## config.mk

```make
export PLATFORM = asap7
export DESIGN_NAME = intersection_phase_scheduler
export DESIGN_NICKNAME = d
export VERILOG_FILES = /design/src/rtl/intersection_phase_scheduler.sv
export SDC_FILE = /design/constraint.sdc
export NUM_CORES = 1
export LEC_CHECK = 0
export ABC_AREA = 1
export BUFFER_PORTS_ARGS = -buffer_cell BUFx2_ASAP7_75t_R
export CAP_MARGIN = 20
export CORE_MARGIN = 1
export CORE_UTILIZATION = 25
export CORNER = BC
export DETAILED_ROUTE_END_ITERATION = 6
export GPL_TIMING_DRIVEN = 0
export PLACE_DENSITY = 0.53
export REMOVE_ABC_BUFFERS = 1
export SLEW_MARGIN = 20
export SYNTH_ARGS = -nofsm -noshare
export SYNTH_HDL_FRONTEND = slang
export SYNTH_SLANG_ARGS = --single-unit
```

## constraint.sdc

```tcl
# times in ps, capacitances in fF
create_clock -name clk -period 600 [get_ports clk]
set_clock_uncertainty 20 [all_clocks]
set_input_delay 90 -clock clk [delete_from_list [all_inputs] [get_ports clk]]
set_output_delay 90 -clock clk [all_outputs]
set_load 5 [all_outputs]
```

## src/rtl/intersection_phase_scheduler.sv

```systemverilog
// Timed phase scheduler for a two-street intersection with a pedestrian
// crossing. It sequences green/yellow/all-red phases for streets A and B,
// inserts a walk phase on request, and supports a parade latch that pins
// street B green.
module intersection_phase_scheduler #(
    parameter int MIN_GREEN  = 4,
    parameter int MAX_GREEN  = 12,
    parameter int YELLOW_CYC = 2,
    parameter int ALLRED_CYC = 1,
    parameter int WALK_CYC   = 6,
    parameter int CNT_W      = 4
) (
    input  logic       clk,
    input  logic       rst,
    input  logic       TA,
    input  logic       TB,
    input  logic       P,
    input  logic       R,
    input  logic       ped_req,
    output logic [1:0] LA,
    output logic [1:0] LB,
    output logic       walk,
    output logic       M,
    output logic       ped_pending,
    output logic [2:0] phase
);

    typedef enum logic [2:0] {
        A_GREEN  = 3'd0,
        A_YELLOW = 3'd1,
        A_CLEAR  = 3'd2,
        B_GREEN  = 3'd3,
        B_YELLOW = 3'd4,
        B_CLEAR  = 3'd5,
        WALK     = 3'd6
    } state_t;

    localparam logic [1:0] L_GREEN  = 2'b00;
    localparam logic [1:0] L_YELLOW = 2'b01;
    localparam logic [1:0] L_RED    = 2'b10;

    // Timer thresholds are "last cycle" values, since cnt starts at 0.
    localparam logic [CNT_W-1:0] MIN_LAST = CNT_W'(MIN_GREEN - 1);
    localparam logic [CNT_W-1:0] MAX_LAST = CNT_W'(MAX_GREEN - 1);
    localparam logic [CNT_W-1:0] YEL_LAST = CNT_W'(YELLOW_CYC - 1);
    localparam logic [CNT_W-1:0] CLR_LAST = CNT_W'(ALLRED_CYC - 1);
    localparam logic [CNT_W-1:0] WLK_LAST = CNT_W'(WALK_CYC - 1);

    state_t           state, state_nx;
    logic [CNT_W-1:0] cnt;
    logic             last_dir, last_dir_nx;   // 0 = A cleared last, 1 = B
    logic             entering_walk;

    // Next-state selection from the current phase, timer and requests.
    always_comb begin
        state_nx    = state;
        last_dir_nx = last_dir;
        case (state)
            A_GREEN:
                if (cnt >= MIN_LAST &&
                    (!TA || (cnt >= MAX_LAST && (TB || ped_pending))))
                    state_nx = A_YELLOW;
            B_GREEN:
                if (!M && cnt >= MIN_LAST &&
                    (!TB || (cnt >= MAX_LAST && (TA || ped_pending))))
                    state_nx = B_YELLOW;
            A_YELLOW: if (cnt == YEL_LAST) state_nx = A_CLEAR;
            B_YELLOW: if (cnt == YEL_LAST) state_nx = B_CLEAR;
            A_CLEAR:
                if (cnt == CLR_LAST) begin
                    state_nx    = ped_pending ? WALK : B_GREEN;
                    last_dir_nx = 1'b0;
                end
            B_CLEAR:
                if (cnt == CLR_LAST) begin
                    state_nx    = ped_pending ? WALK : A_GREEN;
                    last_dir_nx = 1'b1;
                end
            WALK:
                if (cnt == WLK_LAST)
                    state_nx = last_dir ? A_GREEN : B_GREEN;
            default: state_nx = A_GREEN;   // stray code 7 recovers to A
        endcase
    end

    assign entering_walk = (state_nx == WALK) && (state != WALK);

    // State, saturating phase timer, parade and pedestrian latches.
    always_ff @(posedge clk) begin
        if (rst) begin
            state       <= A_GREEN;
            cnt         <= '0;
            M           <= 1'b0;
            ped_pending <= 1'b0;
            last_dir    <= 1'b0;
        end else begin
            state    <= state_nx;
            last_dir <= last_dir_nx;
            if (state_nx != state)
                cnt <= '0;
            else if (cnt != '1)
                cnt <= cnt + CNT_W'(1);
            // R dominates P so a stuck start can always be cancelled.
            M <= R ? 1'b0 : (P ? 1'b1 : M);
            // The walk entry edge consumes the request, including one
            // arriving in that same cycle.
            if (entering_walk)
                ped_pending <= 1'b0;
            else if (state != WALK && ped_req)
                ped_pending <= 1'b1;
        end
    end

    // Moore lamp decode; anything not explicitly green/yellow is red.
    always_comb begin
        LA   = L_RED;
        LB   = L_RED;
        walk = 1'b0;
        case (state)
            A_GREEN:  LA = L_GREEN;
            A_YELLOW: LA = L_YELLOW;
            B_GREEN:  LB = L_GREEN;
            B_YELLOW: LB = L_YELLOW;
            WALK:     walk = 1'b1;
            default:  ;
        endcase
    end

    assign phase = state;

endmodule

```

## asap7_excerpts/config.mk

```make
# From asap7/config.mk (excerpt)
# The design's config.mk overrides what is set with ?=.
export DONT_USE_CELLS          = *x1p*_ASAP7* *xp*_ASAP7*
export DONT_USE_CELLS          += SDF* ICG*
export MIN_ROUTING_LAYER       ?= M2
export MIN_CLK_ROUTING_LAYER   ?= M4
export MAX_ROUTING_LAYER       ?= M7
```

## asap7_excerpts/tech.lef

```lef
# From asap7/lef/asap7_tech_1x_201209.lef (excerpt)
LAYER M2
  TYPE ROUTING ;
  DIRECTION HORIZONTAL ;
  WIDTH 0.018 ;
  PITCH 0.045 0.036 ;
END M2
LAYER M3
  TYPE ROUTING ;
  DIRECTION VERTICAL ;
  PITCH 0.036 ;
  WIDTH 0.018 ;
END M3
LAYER M4
  TYPE ROUTING ;
  DIRECTION HORIZONTAL ;
  PITCH 0.048 ;
  WIDTH 0.024 ;
END M4
LAYER M5
  TYPE ROUTING ;
  DIRECTION VERTICAL ;
  PITCH 0.048 ;
  WIDTH 0.024 ;
END M5
LAYER M6
  TYPE ROUTING ;
  DIRECTION HORIZONTAL ;
  PITCH 0.064 ;
  WIDTH 0.032 ;
END M6
LAYER M7
  TYPE ROUTING ;
  DIRECTION VERTICAL ;
  PITCH 0.064 ;
  WIDTH 0.032 ;
  TYPE ROUTING ;
  DIRECTION VERTICAL ;
END M7
# From asap7/lef/asap7sc7p5t_28_R_1x_220121a.lef (excerpt)
SITE asap7sc7p5t
  CLASS CORE ;
  SIZE 0.054 BY 0.270 ;
END asap7sc7p5t
```

## asap7_excerpts/setRC.tcl

```tcl
# From asap7/setRC.tcl (excerpt)
# kohm/um and fF/um, for estimates until the routed wires are extracted.
set_layer_rc -layer M2 -resistance 4.62311E-02 -capacitance 1.84542E-01
set_layer_rc -layer M3 -resistance 3.63251E-02 -capacitance 1.53955E-01
set_layer_rc -layer M4 -resistance 2.03083E-02 -capacitance 1.89434E-01
set_layer_rc -layer M5 -resistance 1.93005E-02 -capacitance 1.71593E-01
set_layer_rc -layer M6 -resistance 1.18619E-02 -capacitance 1.76146E-01
set_layer_rc -layer M7 -resistance 1.25311E-02 -capacitance 1.47030E-01
set_wire_rc -signal -resistance 3.23151E-02 -capacitance 1.73323E-01
set_wire_rc -clock -resistance 5.13971E-02 -capacitance 1.44549E-01
```

## asap7_excerpts/cells.lib

```liberty
/* Parts of the Liberty data used for synthesis and timing (excerpt, values as in the source). It
   holds, for a selection of cell families, the type with the most instances after synthesis (run
   1). It also covers part of the worst setup path after synthesis (run 1). Delay tables are given
   for some arcs of that path, cut to the rows and columns near its slews and loads. The other
   tables are samples, cut to their first index points. Units and nominal conditions, the same in
   each file, are given once. Everything else is left out. */
/* asap7/lib/NLDM/asap7sc7p5t_INVBUF_RVT_FF_nldm_220122.lib.gz */
library (asap7sc7p5t_INVBUF_RVT_FF_nldm_211120) {
  delay_model : table_lookup;
  capacitive_load_unit (1,ff);
  leakage_power_unit : "1pW";
  time_unit : "1ps";
  voltage_unit : "1V";
  input_threshold_pct_fall : 50;
  input_threshold_pct_rise : 50;
  nom_temperature : 0;
  nom_voltage : 0.77;
  output_threshold_pct_fall : 50;
  output_threshold_pct_rise : 50;
  slew_lower_threshold_pct_fall : 10;
  slew_lower_threshold_pct_rise : 10;
  slew_upper_threshold_pct_fall : 90;
  slew_upper_threshold_pct_rise : 90;
  operating_conditions (PVT_0P77V_0C) {
    process : 1;
    temperature : 0;
    voltage : 0.77;
  }
  lu_table_template (delay_template_7x7_x1) {
    variable_1 : input_net_transition;
    variable_2 : total_output_net_capacitance;
  }
  cell (BUFx6f_ASAP7_75t_R) {
    area : 0.1458;
    pin (Y) {
      direction : output;
      function : "A";
      max_capacitance : 184.32;
      timing () {
        related_pin : "A";
        timing_sense : positive_unate;
        timing_type : combinational;
        cell_fall (delay_template_7x7_x1) {
          index_1 ("5, 10, 20");
          index_2 ("11.52, 23.04");
          values ( \
            "16.0337, 20.8956", \
            "17.745, 22.5971", \
            "20.795, 25.6444" \
          );
        }
      }
    }
    pin (A) {
      direction : input;
      capacitance : 1.33316;
    }
  }
  cell (INVx1_ASAP7_75t_R) {
    area : 0.04374;
    leakage_power () {
      value : 32.6162;
    }
    pin (Y) {
      direction : output;
      function : "!A";
      max_capacitance : 46.08;
      timing () {
        related_pin : "A";
        timing_sense : negative_unate;
        timing_type : combinational;
        cell_fall (delay_template_7x7_x1) {
          index_1 ("10, 20, 40, 80");
          index_2 ("5.76, 11.52, 23.04");
          values ( \
            "17.9746, 31.2557, 57.8164", \
            "21.2492, 34.4354, 61.0358", \
            "27.2499, 40.9069, 67.4718", \
            "35.6269, 53.035, 80.1167" \
          );
        }
      }
    }
    pin (A) {
      direction : input;
      capacitance : 0.683716;
    }
  }
  cell (INVx8_ASAP7_75t_R) {
    area : 0.1458;
    pin (Y) {
      direction : output;
      function : "!A";
      max_capacitance : 368.64;
      timing () {
        related_pin : "A";
        timing_sense : negative_unate;
        timing_type : combinational;
        cell_rise (delay_template_7x7_x1) {
          index_1 ("10, 20");
          index_2 ("5.76, 11.52, 23.04");
          values ( \
            "6.68606, 8.97572, 12.9183", \
            "8.6711, 11.6708, 16.4188" \
          );
        }
      }
    }
    pin (A) {
      direction : input;
      capacitance : 5.12139;
    }
  }
}
/* asap7/lib/NLDM/asap7sc7p5t_SIMPLE_RVT_FF_nldm_211120.lib.gz */
library (asap7sc7p5t_SIMPLE_RVT_FF_nldm_250407) {
  lu_table_template (delay_template_7x7) {
    variable_1 : input_net_transition;
    variable_2 : total_output_net_capacitance;
  }
  power_lut_template (power_template_7x7) {
    variable_1 : input_transition_time;
    variable_2 : total_output_net_capacitance;
  }
  cell (NAND2x1_ASAP7_75t_R) {
    area : 0.08748;
    cell_leakage_power : 73.0228;
    leakage_power () {
      value : 73.0228;
    }
    pin (Y) {
      direction : output;
      function : "(!A) + (!B)";
      max_capacitance : 46.08;
      timing () {
        related_pin : "B";
        timing_sense : negative_unate;
        timing_type : combinational;
        cell_rise (delay_template_7x7) {
          index_1 ("10, 20");
          index_2 ("2.88, 5.76");
          values ( \
            "13.8902, 21.6295", \
            "17.2648, 25.0184" \
          );
        }
      }
    }
    pin (A) {
      direction : input;
      capacitance : 1.07898;
    }
    pin (B) {
      direction : input;
      capacitance : 1.08055;
    }
  }
  cell (NOR2x1_ASAP7_75t_R) {
    area : 0.08748;
    cell_leakage_power : 45.8729;
    leakage_power () {
      value : 45.8729;
    }
    pin (Y) {
      direction : output;
      function : "(!A * !B)";
      max_capacitance : 46.08;
      timing () {
        related_pin : "B";
        timing_sense : negative_unate;
        timing_type : combinational;
        cell_rise (delay_template_7x7) {
          index_1 ("20, 40, 80");
          index_2 ("2.88, 5.76");
          values ( \
            "16.3684, 23.8618", \
            "20.9371, 30.0901", \
            "27.0275, 39.0425" \
          );
        }
      }
      internal_power () {
        related_pin : "B";
        rise_power (power_template_7x7) {
          index_1 ("5, 10, 20");
          index_2 ("0.72, 1.44, 2.88");
          values ( \
            "0.582777, 0.596245, 0.607077", \
            "0.567803, 0.578972, 0.593691", \
            "0.565157, 0.570824, 0.580211" \
          );
        }
      }
    }
    pin (A) {
      direction : input;
      capacitance : 1.08944;
    }
    pin (B) {
      direction : input;
      capacitance : 1.10419;
    }
  }
  cell (NOR2x2_ASAP7_75t_R) {
    area : 0.1458;
    pin (Y) {
      direction : output;
      function : "(!A * !B)";
      max_capacitance : 92.16;
      timing () {
        related_pin : "B";
        timing_sense : negative_unate;
        timing_type : combinational;
        cell_fall (delay_template_7x7) {
          index_1 ("10, 20");
          index_2 ("1.44, 2.88, 5.76");
          values ( \
            "7.20706, 9.18673, 12.7118", \
            "8.93499, 11.553, 15.7468" \
          );
        }
      }
    }
    pin (A) {
      direction : input;
      capacitance : 2.10831;
    }
    pin (B) {
      direction : input;
      capacitance : 2.22658;
    }
  }
}
/* asap7/lib/NLDM/asap7sc7p5t_SEQ_RVT_FF_nldm_220123.lib */
library (asap7sc7p5t_SEQ_RVT_FF_nldm_220123) {
  lu_table_template (delay_template_7x7) {
    variable_1 : input_net_transition;
    variable_2 : total_output_net_capacitance;
  }
  power_lut_template (passive_power_template_7x1) {
    variable_1 : input_transition_time;
  }
  cell (DFFHQNx1_ASAP7_75t_R) {
    area : 0.2916;
    leakage_power () {
      value : 150.698;
    }
    pin (QN) {
      direction : output;
      function : "IQN";
      max_capacitance : 46.08;
      timing () {
        related_pin : "CLK";
        timing_sense : non_unate;
        timing_type : rising_edge;
        cell_fall (delay_template_7x7) {
          index_1 ("5, 10");
          index_2 ("0.72, 1.44, 2.88");
          values ( \
            "32.221, 35.789, 41.5655", \
            "33.746, 37.3171, 43.095" \
          );
        }
      }
    }
    pin (CLK) {
      direction : input;
      capacitance : 0.52201;
      internal_power () {
        when : "(!D * !QN)";
        fall_power (passive_power_template_7x1) {
          index_1 ("5, 10");
          values ( \
            "0.729938, 0.724046" \
          );
        }
      }
    }
    pin (D) {
      direction : input;
      capacitance : 0.62135;
    }
    ff (IQN,IQNN) {
      clocked_on : "CLK";
      next_state : "!D";
    }
  }
}
```

# == After elaboration in Yosys (flattened, before gate mapping) ==
# Index checks and enable logic that the tools add are counted.
# op_classes
magnitude_cmp,2
eq_ne,14
mux,17
n_reduce_logical,21
n_addsub,1
# ops
operator,count
$mux W3,9
$pmux W3 S7,1
$eq A3 B3 Y1 const B,4
$pmux W2 S2,2
$logic_and A1 B1 Y1,7
$eq A3 B2 Y1 const B,2
$reduce_or A2 Y1,3
$add A4 B1 Y4 const B,1
$eq A4 B1 Y1 const B,1
$eq A4 B3 Y1 const B,1
$ge A4 B2 Y1 const B,1
$ge A4 B4 Y1 const B,1
$logic_not A4 Y1,1
$logic_or A1 B1 Y1,4
$ne A2 B2 Y1 const B,2
$ne A4 B4 Y1 const B,1
$eq A3 B1 Y1 const B,1
$logic_not A1 Y1,3
$logic_not A3 Y1,1
$mux W1,3
$ne A3 B3 Y1,1
$ne A3 B3 Y1 const B,1
$reduce_and A3 Y1,1
$mux W2,1
2 further kinds,2
# word_totals
regBits,10
input_bits,7

# == Logic depth before layout (Yosys ltp) ==
# Gate-level depths: netlist (run 1).
# depth
depth_word,9
ltp_mapped,12
depth_no_buf,11

# == Least setup slack after synthesis (run 1) ==
# OpenSTA, ideal clock, no wires.
# synth_timing
path_type,reg-to-output
from,"reg state[1], in the netlist phase[1]"
to,out LB[1]
stages_incl_launch_ff,7
path_slack_ps,350.7
required_time_ps,490.0
t_arrival_ps,139.3
path_cell_list,DFFHQNx1 -> BUFx6f -> INVx8 -> NOR2x2 -> NAND2x1 -> INVx1 -> NOR2x1
# synth_via
elab_chain_cells,2
elab_cells_between_ends,3
# synth_rtl
item,line,rtl
from (decl),49,"state_t state, state_nx;"
from (signal assigned),97,state <= state_nx;
$eq A3 B3 Y1 / $eq A3 B2 Y1 (equally long branches),119,case (state)
$pmux W2 S2 (*),119,
to (decl),21,"output logic [1:0] LB,"
# Mark *: on every way between the ends. The rest lies on a longest branch, timed or not.

# == Final worst setup path (run 1) ==
# Ends and elaborated chain as after synthesis.

# == Cells and area after synthesis (run 1), for the excerpt's cell types ==
# synth_cell_usage
lib_cell,count,area_um2
NOR2x1,27,2.362
NAND2x1,25,2.187
INVx1,16,0.700
DFFHQNx1,10,2.916
NOR2x2,3,0.437
BUFx6f,2,0.292
INVx8,1,0.146
other types (19),48,5.949
total,132,14.988

# == Worst setup path after synthesis (run 1), arc by arc ==
# OpenSTA, ideal clock, no wires.
# synth_launch
path_type,reg-to-output
launch_clock_arrival_ps,0.0
# synth_arcs
lib_cell,pins,edge_in_out,in_slew_ps,output_load_fF,arc_delay_ps,t_out_ps
DFFHQNx1,CLK to QN,rise to fall,0.0,1.33,33.7,33.7
BUFx6f,A to Y,fall to fall,16.7,12.34,20.1,53.8
INVx8,A to Y,fall to rise,14.1,11.44,10.0,63.9
NOR2x2,B to Y,rise to fall,12.8,3.40,10.5,74.4
NAND2x1,B to Y,fall to rise,14.4,3.07,15.9,90.3
INVx1,A to Y,rise to fall,24.1,6.10,23.3,113.5
NOR2x1,B to Y,fall to rise,33.5,5.00,25.8,139.3
# synth_path_end
t_arrival_ps,139.3
required_time_ps,490.0
path_slack_ps,350.7

==> reports/metrics.yaml, run 1 <==
post-synth-top-area-fraction_pct: 19.5
routed_via_density: 4.99
p_total_mw: 0.135
yosysSeqAreaShare_pct: 19.5
crit_chain: "INVx8 > NOR2x2 > NAND2x1 > INVx1 > NOR2x1 > BUFx2"
startpoint_type: "register"
regToRegSetupSlack_ps: 353
finalNonFillerCells: 203
worst_pin_slew_ps: 84.8
clock_latency_ps: 29
cts_resized: 0
pwr_density_cell_mw_per_mm2: 7720
syn_area_per_cell_um2: 0.114
die_x_um: 9.74
cts_setup_buffers: 0
nFillCells: 282
multi_input_area_um2: 10.3
min_path_type: "reg2reg"
period_share_pct: 51.1
fin_setup_tns_ps: 0
grt_max_degree: 8
floorplan.initialDensity_pct: 25.9
remaining_drc_errors: 0
regArea_um2: 2.92
cp_slowest_cell: "DFFHQNx1"
n_antenna_cell: 0
synth-main-ff-cell: "DFFHQNx1"
cts_buffers: 3
drive_gt1_share_pct: 28.6
synth_area_leaders: "DFFHQNx1 (19%), NOR2x1 (16%), NAND2x1 (15%)"
rsz0062_at_grt: "no"
totalWireLength_um: 266
antenna_left: 0
required_ps: 490
maxCapViolCount: 0
place_inst: 200
fp.coreArea_um2: 58.0
crit_buf_inv: 3
setup_viol_count_final: 0
fin_util_pct: 30.1
grt_pass1_vias: 1019
relSlewSlack_pct: 73.5
critical-path-top-delay-family: "flip-flops"
io_pins: 17
wl_m3_um: 121
io_buffers: 16
leakagePower_nw: 10.5
synthCells: 132
ys_ff_latch: 10
hold_buffers: 0
h-tree-depth: 1
path_class: "reg2out"
fmax_mhz: 3260
die_area_um2: 94.9
ctsRootBufferMaster: "BUFx2"
first_iter_violations: 7
gr-total-overflow: 0
worstPathMaxFanout: 5
yosysWarningCount: 1
routabilityCongestion: 0.500
run_status: "finished, final reports clean"
netlist_area_um2: 15.0
period_needed_ps: 307
post-dp-hpwl_um: 231
critPathArrivalTime_ps: 197
syn_to_final_growth_pct: 16.4
wl_m2_um: 115
track_usage_pct: 3.80
synth-async-reset-ratio_pct: 0
die_height_um: 9.74
synth_cell_type_count: 26
cts_tree: "done"
drtPass1Iterations: 3
cts_sinks: 10
ir_worst_vdd_mv: 0.974
dr_total_vias: 1012
grt_pass1_wl_um: 466
dr_wl_m4_um: 20
cts.reportedPaths.clkPinSlew_ps: 15
wl_per_cell_um: 1.31
num_rows: 28
nets: 156
end_kind: "output pin"
hold_viol_final: 0
cts_max_path_buffers: 2
yosys.area.top_type: "DFFHQNx1"
slew_violations: 0
cp_slowest_stage_delay_ps: 70
## where the power goes
group          switching, mW  internal [mW]  leakage, nW  total [mW]
registers            0.00998         0.0329         1.63      0.0429
logic                 0.0522         0.0242         8.72      0.0764
clock network        0.00867        0.00675        0.130      0.0154
total                 0.0708         0.0639         10.5       0.135
## sequential cells by signal (all words and copies together), names as in the netlist
register	cells
phase	3
M	1
ped_pending	1
last_dir	1
cnt	4
## placed cells by master, fill, tap and decap left out
cell type | synthesis | layout
AO21x1 | 2 | 2
AOI21x1 | 8 | 8
INVx8 | 1 | 1
OR2x2 | 1 | 1
NAND2x1 | 25 | 25
AOI221x1 | 1 | 1
NAND2x2 | 4 | 4
NOR2x2 | 3 | 3
OA211x2 | 1 | 1
NOR3x2 | 1 | 1
NAND3x2 | 1 | 1
INVx6 | 1 | 1
INVx2 | 4 | 4
NOR2x1 | 27 | 27
NAND3x1 | 4 | 4
OA21x2 | 2 | 2
AND2x2 | 4 | 4
BUFx2 | 0 | 19
NOR3x1 | 1 | 1
INVx1 | 16 | 16
OAI21x1 | 9 | 9
OAI22x1 | 1 | 1
DFFHQNx1 | 10 | 10
AND4x1 | 1 | 1
## cell type report
cell class,count,share of cell area (%)
inverter,22,6.85
tap,56,9.36
clock buffer,3,1.25
sequential,10,16.7
timing repair buffer,16,6.68
multi-input combinational,96,59.1
## final timing paths
path | end | depth (start not counted) | from
setup reg to reg | cnt[3] | 10 | phase[1]
hold reg to reg | last_dir | 2 | last_dir
hold / removal | last_dir | 2 | last_dir
setup / recovery | LB[1] | 6 | phase[1]
## tightest hold or removal path: stages, from the launching register on
cell      delay [ps]
DFFHQNx1          42
AOI21x1            8
OA21x2            16
## routing by layer
layer	GRT usage [%]	up-vias	share of wire (%)
M7	0	-	0
M6	0	0	0
M5	1.06	0	3.0
M4	2.02	9	7.5
M3	6.93	40	45
M2	8.54	528	43
M1	-	435	-
## per-stage QoR
stage / instance area [um2] / setup WS, ps / hold WS (ps)
floorplan: 14.4 / 320 / 32.2
global placement: 17.2 / 325 / 34.5
detailed placement: 17.2 / 326 / 34.2
CTS: 17.5 / 292 / 35.1
global route: 17.5 / 286 / 37.0
finish: 17.5 / 293 / 34.4
## cells in the mapped netlist, types with 2 or more instances
cell      count
AOI21x1       8
DFFHQNx1     10
NAND2x1      25
NOR2x2        3
AND2x2        4
NOR2x1       27
OAI21x1       9
INVx1        16
BUFx6f        2
NAND3x1       4
OA21x2        2
AO21x1        2
NAND2x2       4
INVx2         4
## kinds of logic (layout without fill, tap and decap cells)
kind of cell | count (synthesis) | count (layout) | synth area share, %
buffers and inverters | 26 | 41 | 11.7
and+or+nand+nor | 72 | 72 | 50.0
AOI/OAI and AO/OA | 24 | 24 | 18.9
DFF | 10 | 10 | 19.5
(Power assumes the default switching activity.)
==> inputs of run 2 (changes only) <==
Settings changed: ABC_AREA 1 to 0, PLACE_DENSITY 0.53 to 0.56.
Clock period 600 ps to 252 ps, I/O delays scaled along.
==> reports/metrics.yaml, run 2 <==
grt_max_degree: 10  # was 8
startpoint_type: "register"  # unchanged
fmax_mhz: 4040
nFillCells: 225  # was 282
period_needed_ps: 248
drtPass1Iterations: 4  # was 3
pre_cts_ws_ps: -16.1  # was 326 ps
h-tree-depth: 1  # unchanged
cts.reportedPaths.clkPinSlew_ps: 15  # about the same
synth-async-reset-ratio_pct: 0  # unchanged
routed_via_density: 5.61  # was 4.99
routabilityCongestion: 0.473  # was 0.500
top_register: "cnt"  # unchanged
grt_pass1_wl_um: 375  # was 466 um
fin_util_pct: 32.5  # was 30.1%
die_area_um2: 75.3  # was 94.9 um2
num_rows: 24  # was 28
drive_gt1_share_pct: 40.7  # was 28.6%
leakagePower_nw: 9.22  # was 10.5 nW
cp_slowest_stage_delay_ps: 57  # was 70 ps
synth_cell_type_count: 29  # was 26
path_class: "reg2reg"  # was reg2out
clock_latency_ps: 29  # about the same
synth-main-ff-cell: "DFFHQNx1"  # unchanged
pwr_density_cell_mw_per_mm2: 20700  # was 7720 mW/mm2
first_iter_violations: 31  # was 7
yosysSeqAreaShare_pct: 26.1  # was 19.5%
dr_wl_m4_um: 17  # was 20 um
remaining_drc_errors: 0  # unchanged
p_total_mw: 0.289  # was 0.135 mW
synth_area_leaders: "DFFHQNx1 (26%), AND4x1 (6.4%), NOR2x1 (6.3%)"  # was DFFHQNx1 (19%), NOR2x1 (16%), NAND2x1 (15%)
syn_area_per_cell_um2: 0.113  # was 0.114 um2
n_antenna_cell: 0  # unchanged
die_height_um: 8.68  # was 9.74 um
postLayoutCellArea_um2: 14.0  # was 17.5 um2
totalWireLength_um: 232  # was 266 um
die_x_um: 8.68  # was 9.74 um
track_usage_pct: 3.83  # was 3.80%
io_buffers: 16  # unchanged
ir_worst_vdd_mv: 3.77  # was 0.974 mV
yosys.area.top_type: "DFFHQNx1"  # unchanged
wl_m2_um: 84  # was 115 um
ctsRootBufferMaster: "BUFx2"  # unchanged
slew_violations: 0  # unchanged
io_pins: 17  # unchanged
min_path_type: "in2reg"  # was reg2reg
final_common_cell: "BUFx2"  # was NOR2x1
yosysWarningCount: 1  # unchanged
ys_top_cells_by_count: "DFFHQNx1 (10), INVx1 (10), NOR2x1 (8)"  # was NOR2x1 (27), NAND2x1 (25), INVx1 (16)
placed_area_um2: 12.9  # was 17.2 um2
setup_viol_count_final: 0  # unchanged
hold_viol_final: 0  # unchanged
period_share_pct: 98.3
crit_chain: "INVx2 > AND3x1 > NAND3x1 > AND5x1 > AND3x1 > XNOR2x2 > AND4x2"  # was INVx8 > NOR2x2 > NAND2x1 > INVx1 > NOR2x1 > BUFx2
ys_ff_latch: 10  # unchanged
fin_setup_tns_ps: 0  # unchanged
largest_reg_flops: 4  # unchanged
floorplan.initialDensity_pct: 25.9  # about the same
synthCells: 99  # was 132
setup_slack_ps: 4.20  # was 293 ps
fp.coreArea_um2: 43.0  # was 58.0 um2
maxCapViolCount: 0  # unchanged
post-dp-hpwl_um: 186  # was 231 um
gr-total-overflow: 0  # unchanged
wl_per_cell_um: 1.40  # was 1.31 um
hold_buffers: 0  # unchanged
worst_pin_slew_ps: 54.6  # was 84.8 ps
wl_m3_um: 118  # was 121 um
antenna_left: 0  # unchanged
dr_total_vias: 932  # was 1012
syn_to_final_growth_pct: 25.2  # was 16.4%
nets: 126  # was 156
post-synth-top-area-fraction_pct: 26.1  # was 19.5%
cpMostUsedCell: "AND3x1"
worstPathMaxFanout: 8  # was 5
grt_pass1_vias: 846  # was 1019
relSlewSlack_pct: 82.9  # was 73.5%
cts_tree: "done"  # unchanged
required_ps: 254  # was 490 ps
final_cell_mix: "BUFx2 (19), INVx1 (10), NOR2x1 (8)"  # was NOR2x1 (27), NAND2x1 (25), BUFx2 (19)
end_kind: "register"  # was output pin
cts_buffers: 3  # unchanged
netlist_area_um2: 11.2  # was 15.0 um2
cp_slowest_cell: "DFFHQNx1"  # unchanged
cts_sinks: 10  # unchanged
cts_max_path_buffers: 2  # unchanged
critPathArrivalTime_ps: 250  # was 197 ps
run_status: "finished, final reports clean"  # unchanged
-- run 2: changes by cell type after synthesis, sizes merged, moves of 4 or more --
| cell | delta |
|---|---|
| AND3 | +6 |
| AND4 | +8 |
| AO21 | +5 |
| BUF | +4 |
| INV | -9 |
| NAND2 | -23 |
| NAND3 | -4 |
| NOR2 | -22 |
| OAI21 | -8 |
| OR3 | +7 |
-- run 2: kinds of logic (layout without fill, tap and decap cells) --
kind of cell / after synthesis / count (layout) / synth area share (%)
xor gates and xnor gates: 1 / 1 / 1.44
and+or+nand+nor: 46 / 46 / 39.5
DFF: 10 / 10 / 26.1
buffers and inverters: 21 / 40 / 12.5
AOI/OAI and AO/OA: 20 / 20 / 19.2
adders and majority gates: 1 / 1 / 1.18
-- run 2: per-stage QoR --
stage | hold slack, ps | std cells
2_1_floorplan | 12.5 | 91
3_3_place_gp | 34.2 | 155
3_5_place_dp | 34.4 | 155
5_1_grt | 2.18 | 166
4_1_cts | 1.61 | 160
6_report | 1.18 | 166
-- run 2: timing repair --
action | in CTS | in global routing
pin swaps | 0 | 3
gates resized for setup | 4 | 1
setup buffers | 1 | 6
endpoints found under the setup margin | 4 | 1
-- run 2: path summary, 6_finish.rpt --
check	slack, ps	to	cells after the start	from
setup / recovery	4	cnt[1]	7	phase[1]
hold / removal	1	phase[2]	2	rst
setup reg to reg	4	cnt[1]	7	phase[1]
hold reg to reg	35	M	2	M
-- run 2: per-layer routing --
| layer | track usage, % | share of wire [%] | vias to the layer above |
|---|---|---|---|
| M1 | - | - | 381 |
| M2 | 8.41 | 36 | 480 |
| M3 | 7.34 | 51 | 57 |
| M4 | 0.972 | 7.3 | 14 |
| M5 | 1.92 | 5.6 | 0 |
| M6 | 0 | 0 | 0 |
| M7 | 0 | 0 | - |
-- run 2: cell type report --
cell class / count / area (um2) / share of cell area [%]
clock buffer: 4 / 0.335 / 2.40
inverter: 13 / 0.627 / 4.49
multi-input combinational: 68 / 6.84 / 49.0
sequential: 10 / 2.99 / 21.4
tap: 48 / 1.40 / 10.0
timing repair buffer: 23 / 1.78 / 12.7
-- run 2: worst max-delay path: cells and delay by family (launching register included) --
family                    cells  cell delay, ps
xor gates and xnor gates      1              27
buffers and inverters         1              20
DFF                           1              57
and+or+nand+nor               5             114
-- run 2: where the power goes --
| part | internal [mW] | switching [mW] | total [mW] | leakage, nW |
|---|---|---|---|---|
| clock network | 0.0255 | 0.0221 | 0.0476 | 0.217 |
| registers | 0.0803 | 0.0188 | 0.0991 | 1.84 |
| logic | 0.0715 | 0.0705 | 0.142 | 7.16 |
==> inputs of run 3 (changes only) <==
Settings changed: CTS_BUF_LIST from default to BUFx16f_ASAP7_75t_R.
==> reports/metrics.yaml, run 3 (synthesis gave the netlist of run 2 again) <==
run_status: "finished, final reports clean"  # unchanged
clock_latency_ps: 27  # was 29 ps
final_cell_mix: "BUFx2 (16), INVx1 (10), NOR2x1 (8)"  # was BUFx2 (19), INVx1 (10), NOR2x1 (8)
maxCapViolCount: 0  # unchanged
cts_sinks: 10  # unchanged
die_area_um2: 75.3  # unchanged
internal_power_mw: 0.261  # was 0.177 mW
die_x_um: 8.68  # unchanged
required_ps: 250  # was 254 ps
wl_m2_um: 86  # was 84 um
post-dp-hpwl_um: 186  # unchanged
cts_max_path_buffers: 2  # unchanged
grt_max_degree: 10  # unchanged
leakagePower_nw: 9.94  # was 9.22 nW
nets: 125  # was 126
worstPathMaxFanout: 6  # was 8
worstHoldPathCells: 2  # unchanged
startpoint_type: "register"  # unchanged
fin_util_pct: 33.9  # was 32.5%
cts_buffers: 3  # unchanged
hold_buffers: 0  # unchanged
drive_gt1_share_pct: 41.0  # was 40.7%
gr-total-overflow: 0  # unchanged
period_share_pct: 97.7  # was 98.3%
ff2ff_path_depth: 7  # unchanged
largest_reg_flops: 4  # unchanged
grt_pass1_wl_um: 391  # was 375 um
top_register: "cnt"  # unchanged
critical-path-top-delay-family: "simple AND/OR/NAND/NOR gates"  # unchanged
switching_power_mw: 0.122  # was 0.111 mW
timing.rr.start: "cnt[1]"  # was phase[1]
dr_wl_m4_um: 20  # was 17 um
routabilityCongestion: 0.473  # unchanged
min_path_type: "in2reg"  # unchanged
h-tree-depth: 1  # unchanged
setup_viol_count_final: 0  # unchanged
hold_viol_final: 0  # unchanged
fp.coreArea_um2: 43.0  # unchanged
num_rows: 24  # unchanged
final_common_cell: "BUFx2"  # unchanged
grt_pass1_vias: 879  # was 846
worstHoldEndpoint: "phase[2]"  # unchanged
p_sw_share_pct: 31.9  # was 38.6%
cp_slowest_stage_delay_ps: 48  # was 57 ps
wl_m3_um: 123  # was 118 um
die_height_um: 8.68  # unchanged
p_seq_share_pct: 25.6  # was 34.3%
cts_tree: "done"  # unchanged
rsz0062_at_grt: "no"
slew_violations: 0  # unchanged
multi_input_area_um2: 6.84  # unchanged
wl_per_cell_um: 1.49  # was 1.40 um
fin_setup_tns_ps: 0  # unchanged
ir_worst_vdd_mv: 4.00  # was 3.77 mV
regToRegSetupSlack_ps: 6  # was 4 ps
syn_to_final_growth_pct: 30.7  # was 25.2%
routed_via_density: 5.70  # was 5.61
regArea_um2: 3.00  # was 2.99 um2
crit_chain: "AND4x2 > AND4x1 > AO21x1 > AO32x1 > OR2x2 > AND4x1 > AND4x2"  # was INVx2 > AND3x1 > NAND3x1 > AND5x1 > AND3x1 > XNOR2x2 > AND4x2
totalWireLength_um: 246  # was 232 um
end_kind: "register"  # unchanged
antenna_left: 0  # unchanged
min_from: "rst"  # unchanged
remaining_drc_errors: 0  # unchanged
track_usage_pct: 4.14  # was 3.83%
ctsRootBufferMaster: "BUFx16f"  # was BUFx2
io_pins: 17  # unchanged
cp_slowest_cell: "DFFHQNx2"  # was DFFHQNx1
n_antenna_cell: 0  # unchanged
critPathArrivalTime_ps: 244  # was 250 ps
crit_buf_inv: 0  # was 1
fmax_mhz: 4060  # was 4040 MHz
power.share.clock_pct: 37.0  # was 16.5%
drtPass1Iterations: 2  # was 4
cts.reportedPaths.clkPinSlew_ps: 6  # was 15 ps
path_class: "reg2reg"  # unchanged
dr_total_vias: 940  # was 932
period_needed_ps: 246  # was 248 ps
first_iter_violations: 26  # was 31
nFillCells: 214  # was 225
r2r_end: "cnt[1]"  # unchanged
worst_pin_slew_ps: 54.7  # was 54.6 ps
io_buffers: 16  # unchanged
floorplan.initialDensity_pct: 25.9  # unchanged
relSlewSlack_pct: 82.9  # about the same
power.share.combinational_pct: 37.4  # was 49.2%
pwr_density_cell_mw_per_mm2: 26300  # was 20700 mW/mm2
[run 3: repair_timing]
item                                    CTS  global route
setup buffers                             2             4
endpoints found under the setup margin    4             4
pin swaps                                 0             2
resized for setup                         4             2
[run 3: power groups by stage]
stage	logic [mW]	clock network (mW)	registers (mW)
2_1_floorplan	0.101	0	0.100
3_3_place_gp	0.117	0	0.102
3_5_place_dp	0.117	0	0.102
4_1_cts	0.126	0.143	0.0991
5_1_grt	0.148	0.145	0.0990
6_report	0.143	0.142	0.0981
[run 3: worst max-delay path by stage]
stage	slack (ps)	startpoint	to	cells past startpoint
2_1_floorplan	-5	cnt[3]	cnt[1]	7
3_3_place_gp	-16	cnt[3]	cnt[1]	7
3_5_place_dp	-16	cnt[3]	cnt[1]	7
4_1_cts	1	cnt[1]	cnt[1]	7
5_1_grt	0.2	cnt[1]	cnt[1]	7
6_report	6	cnt[1]	cnt[1]	7
[run 3: layout make-up]
| type | instances | area share (%) |
|---|---|---|
| clock buffer | 3 | 6.60 |
| clock inverter | 1 | 0.400 |
| timing repair buffer | 22 | 11.6 |
| sequential | 10 | 20.6 |
| inverter | 13 | 4.30 |
| multi-input combinational | 68 | 46.9 |
| tap | 48 | 9.60 |
[run 3: stage by stage]
step | hold slack, ps | total power [mW] | worst slack [ps] | std cells | area (um2)
2_1_floorplan | 12.5 | 0.201 | -5.16 | 91 | 10.4
3_3_place_gp | 34.2 | 0.219 | -16.4 | 155 | 12.9
3_5_place_dp | 34.4 | 0.219 | -16.1 | 155 | 12.9
4_1_cts | 5.62 | 0.368 | 1.10 | 161 | 14.2
5_1_grt | 6.52 | 0.392 | 0.235 | 165 | 14.6
6_report | 5.40 | 0.384 | 5.87 | 165 | 14.6
[run 3: metal layers]
layer  GRT usage (%)  part of all wire, %  up-vias
M1                 -                    -      379
M2              8.31                   35      502
M3              7.80                   50       43
M4              1.62                  8.1       16
M5              2.60                  6.1        0
M6                 0                    0        0
M7                 0                    0        -
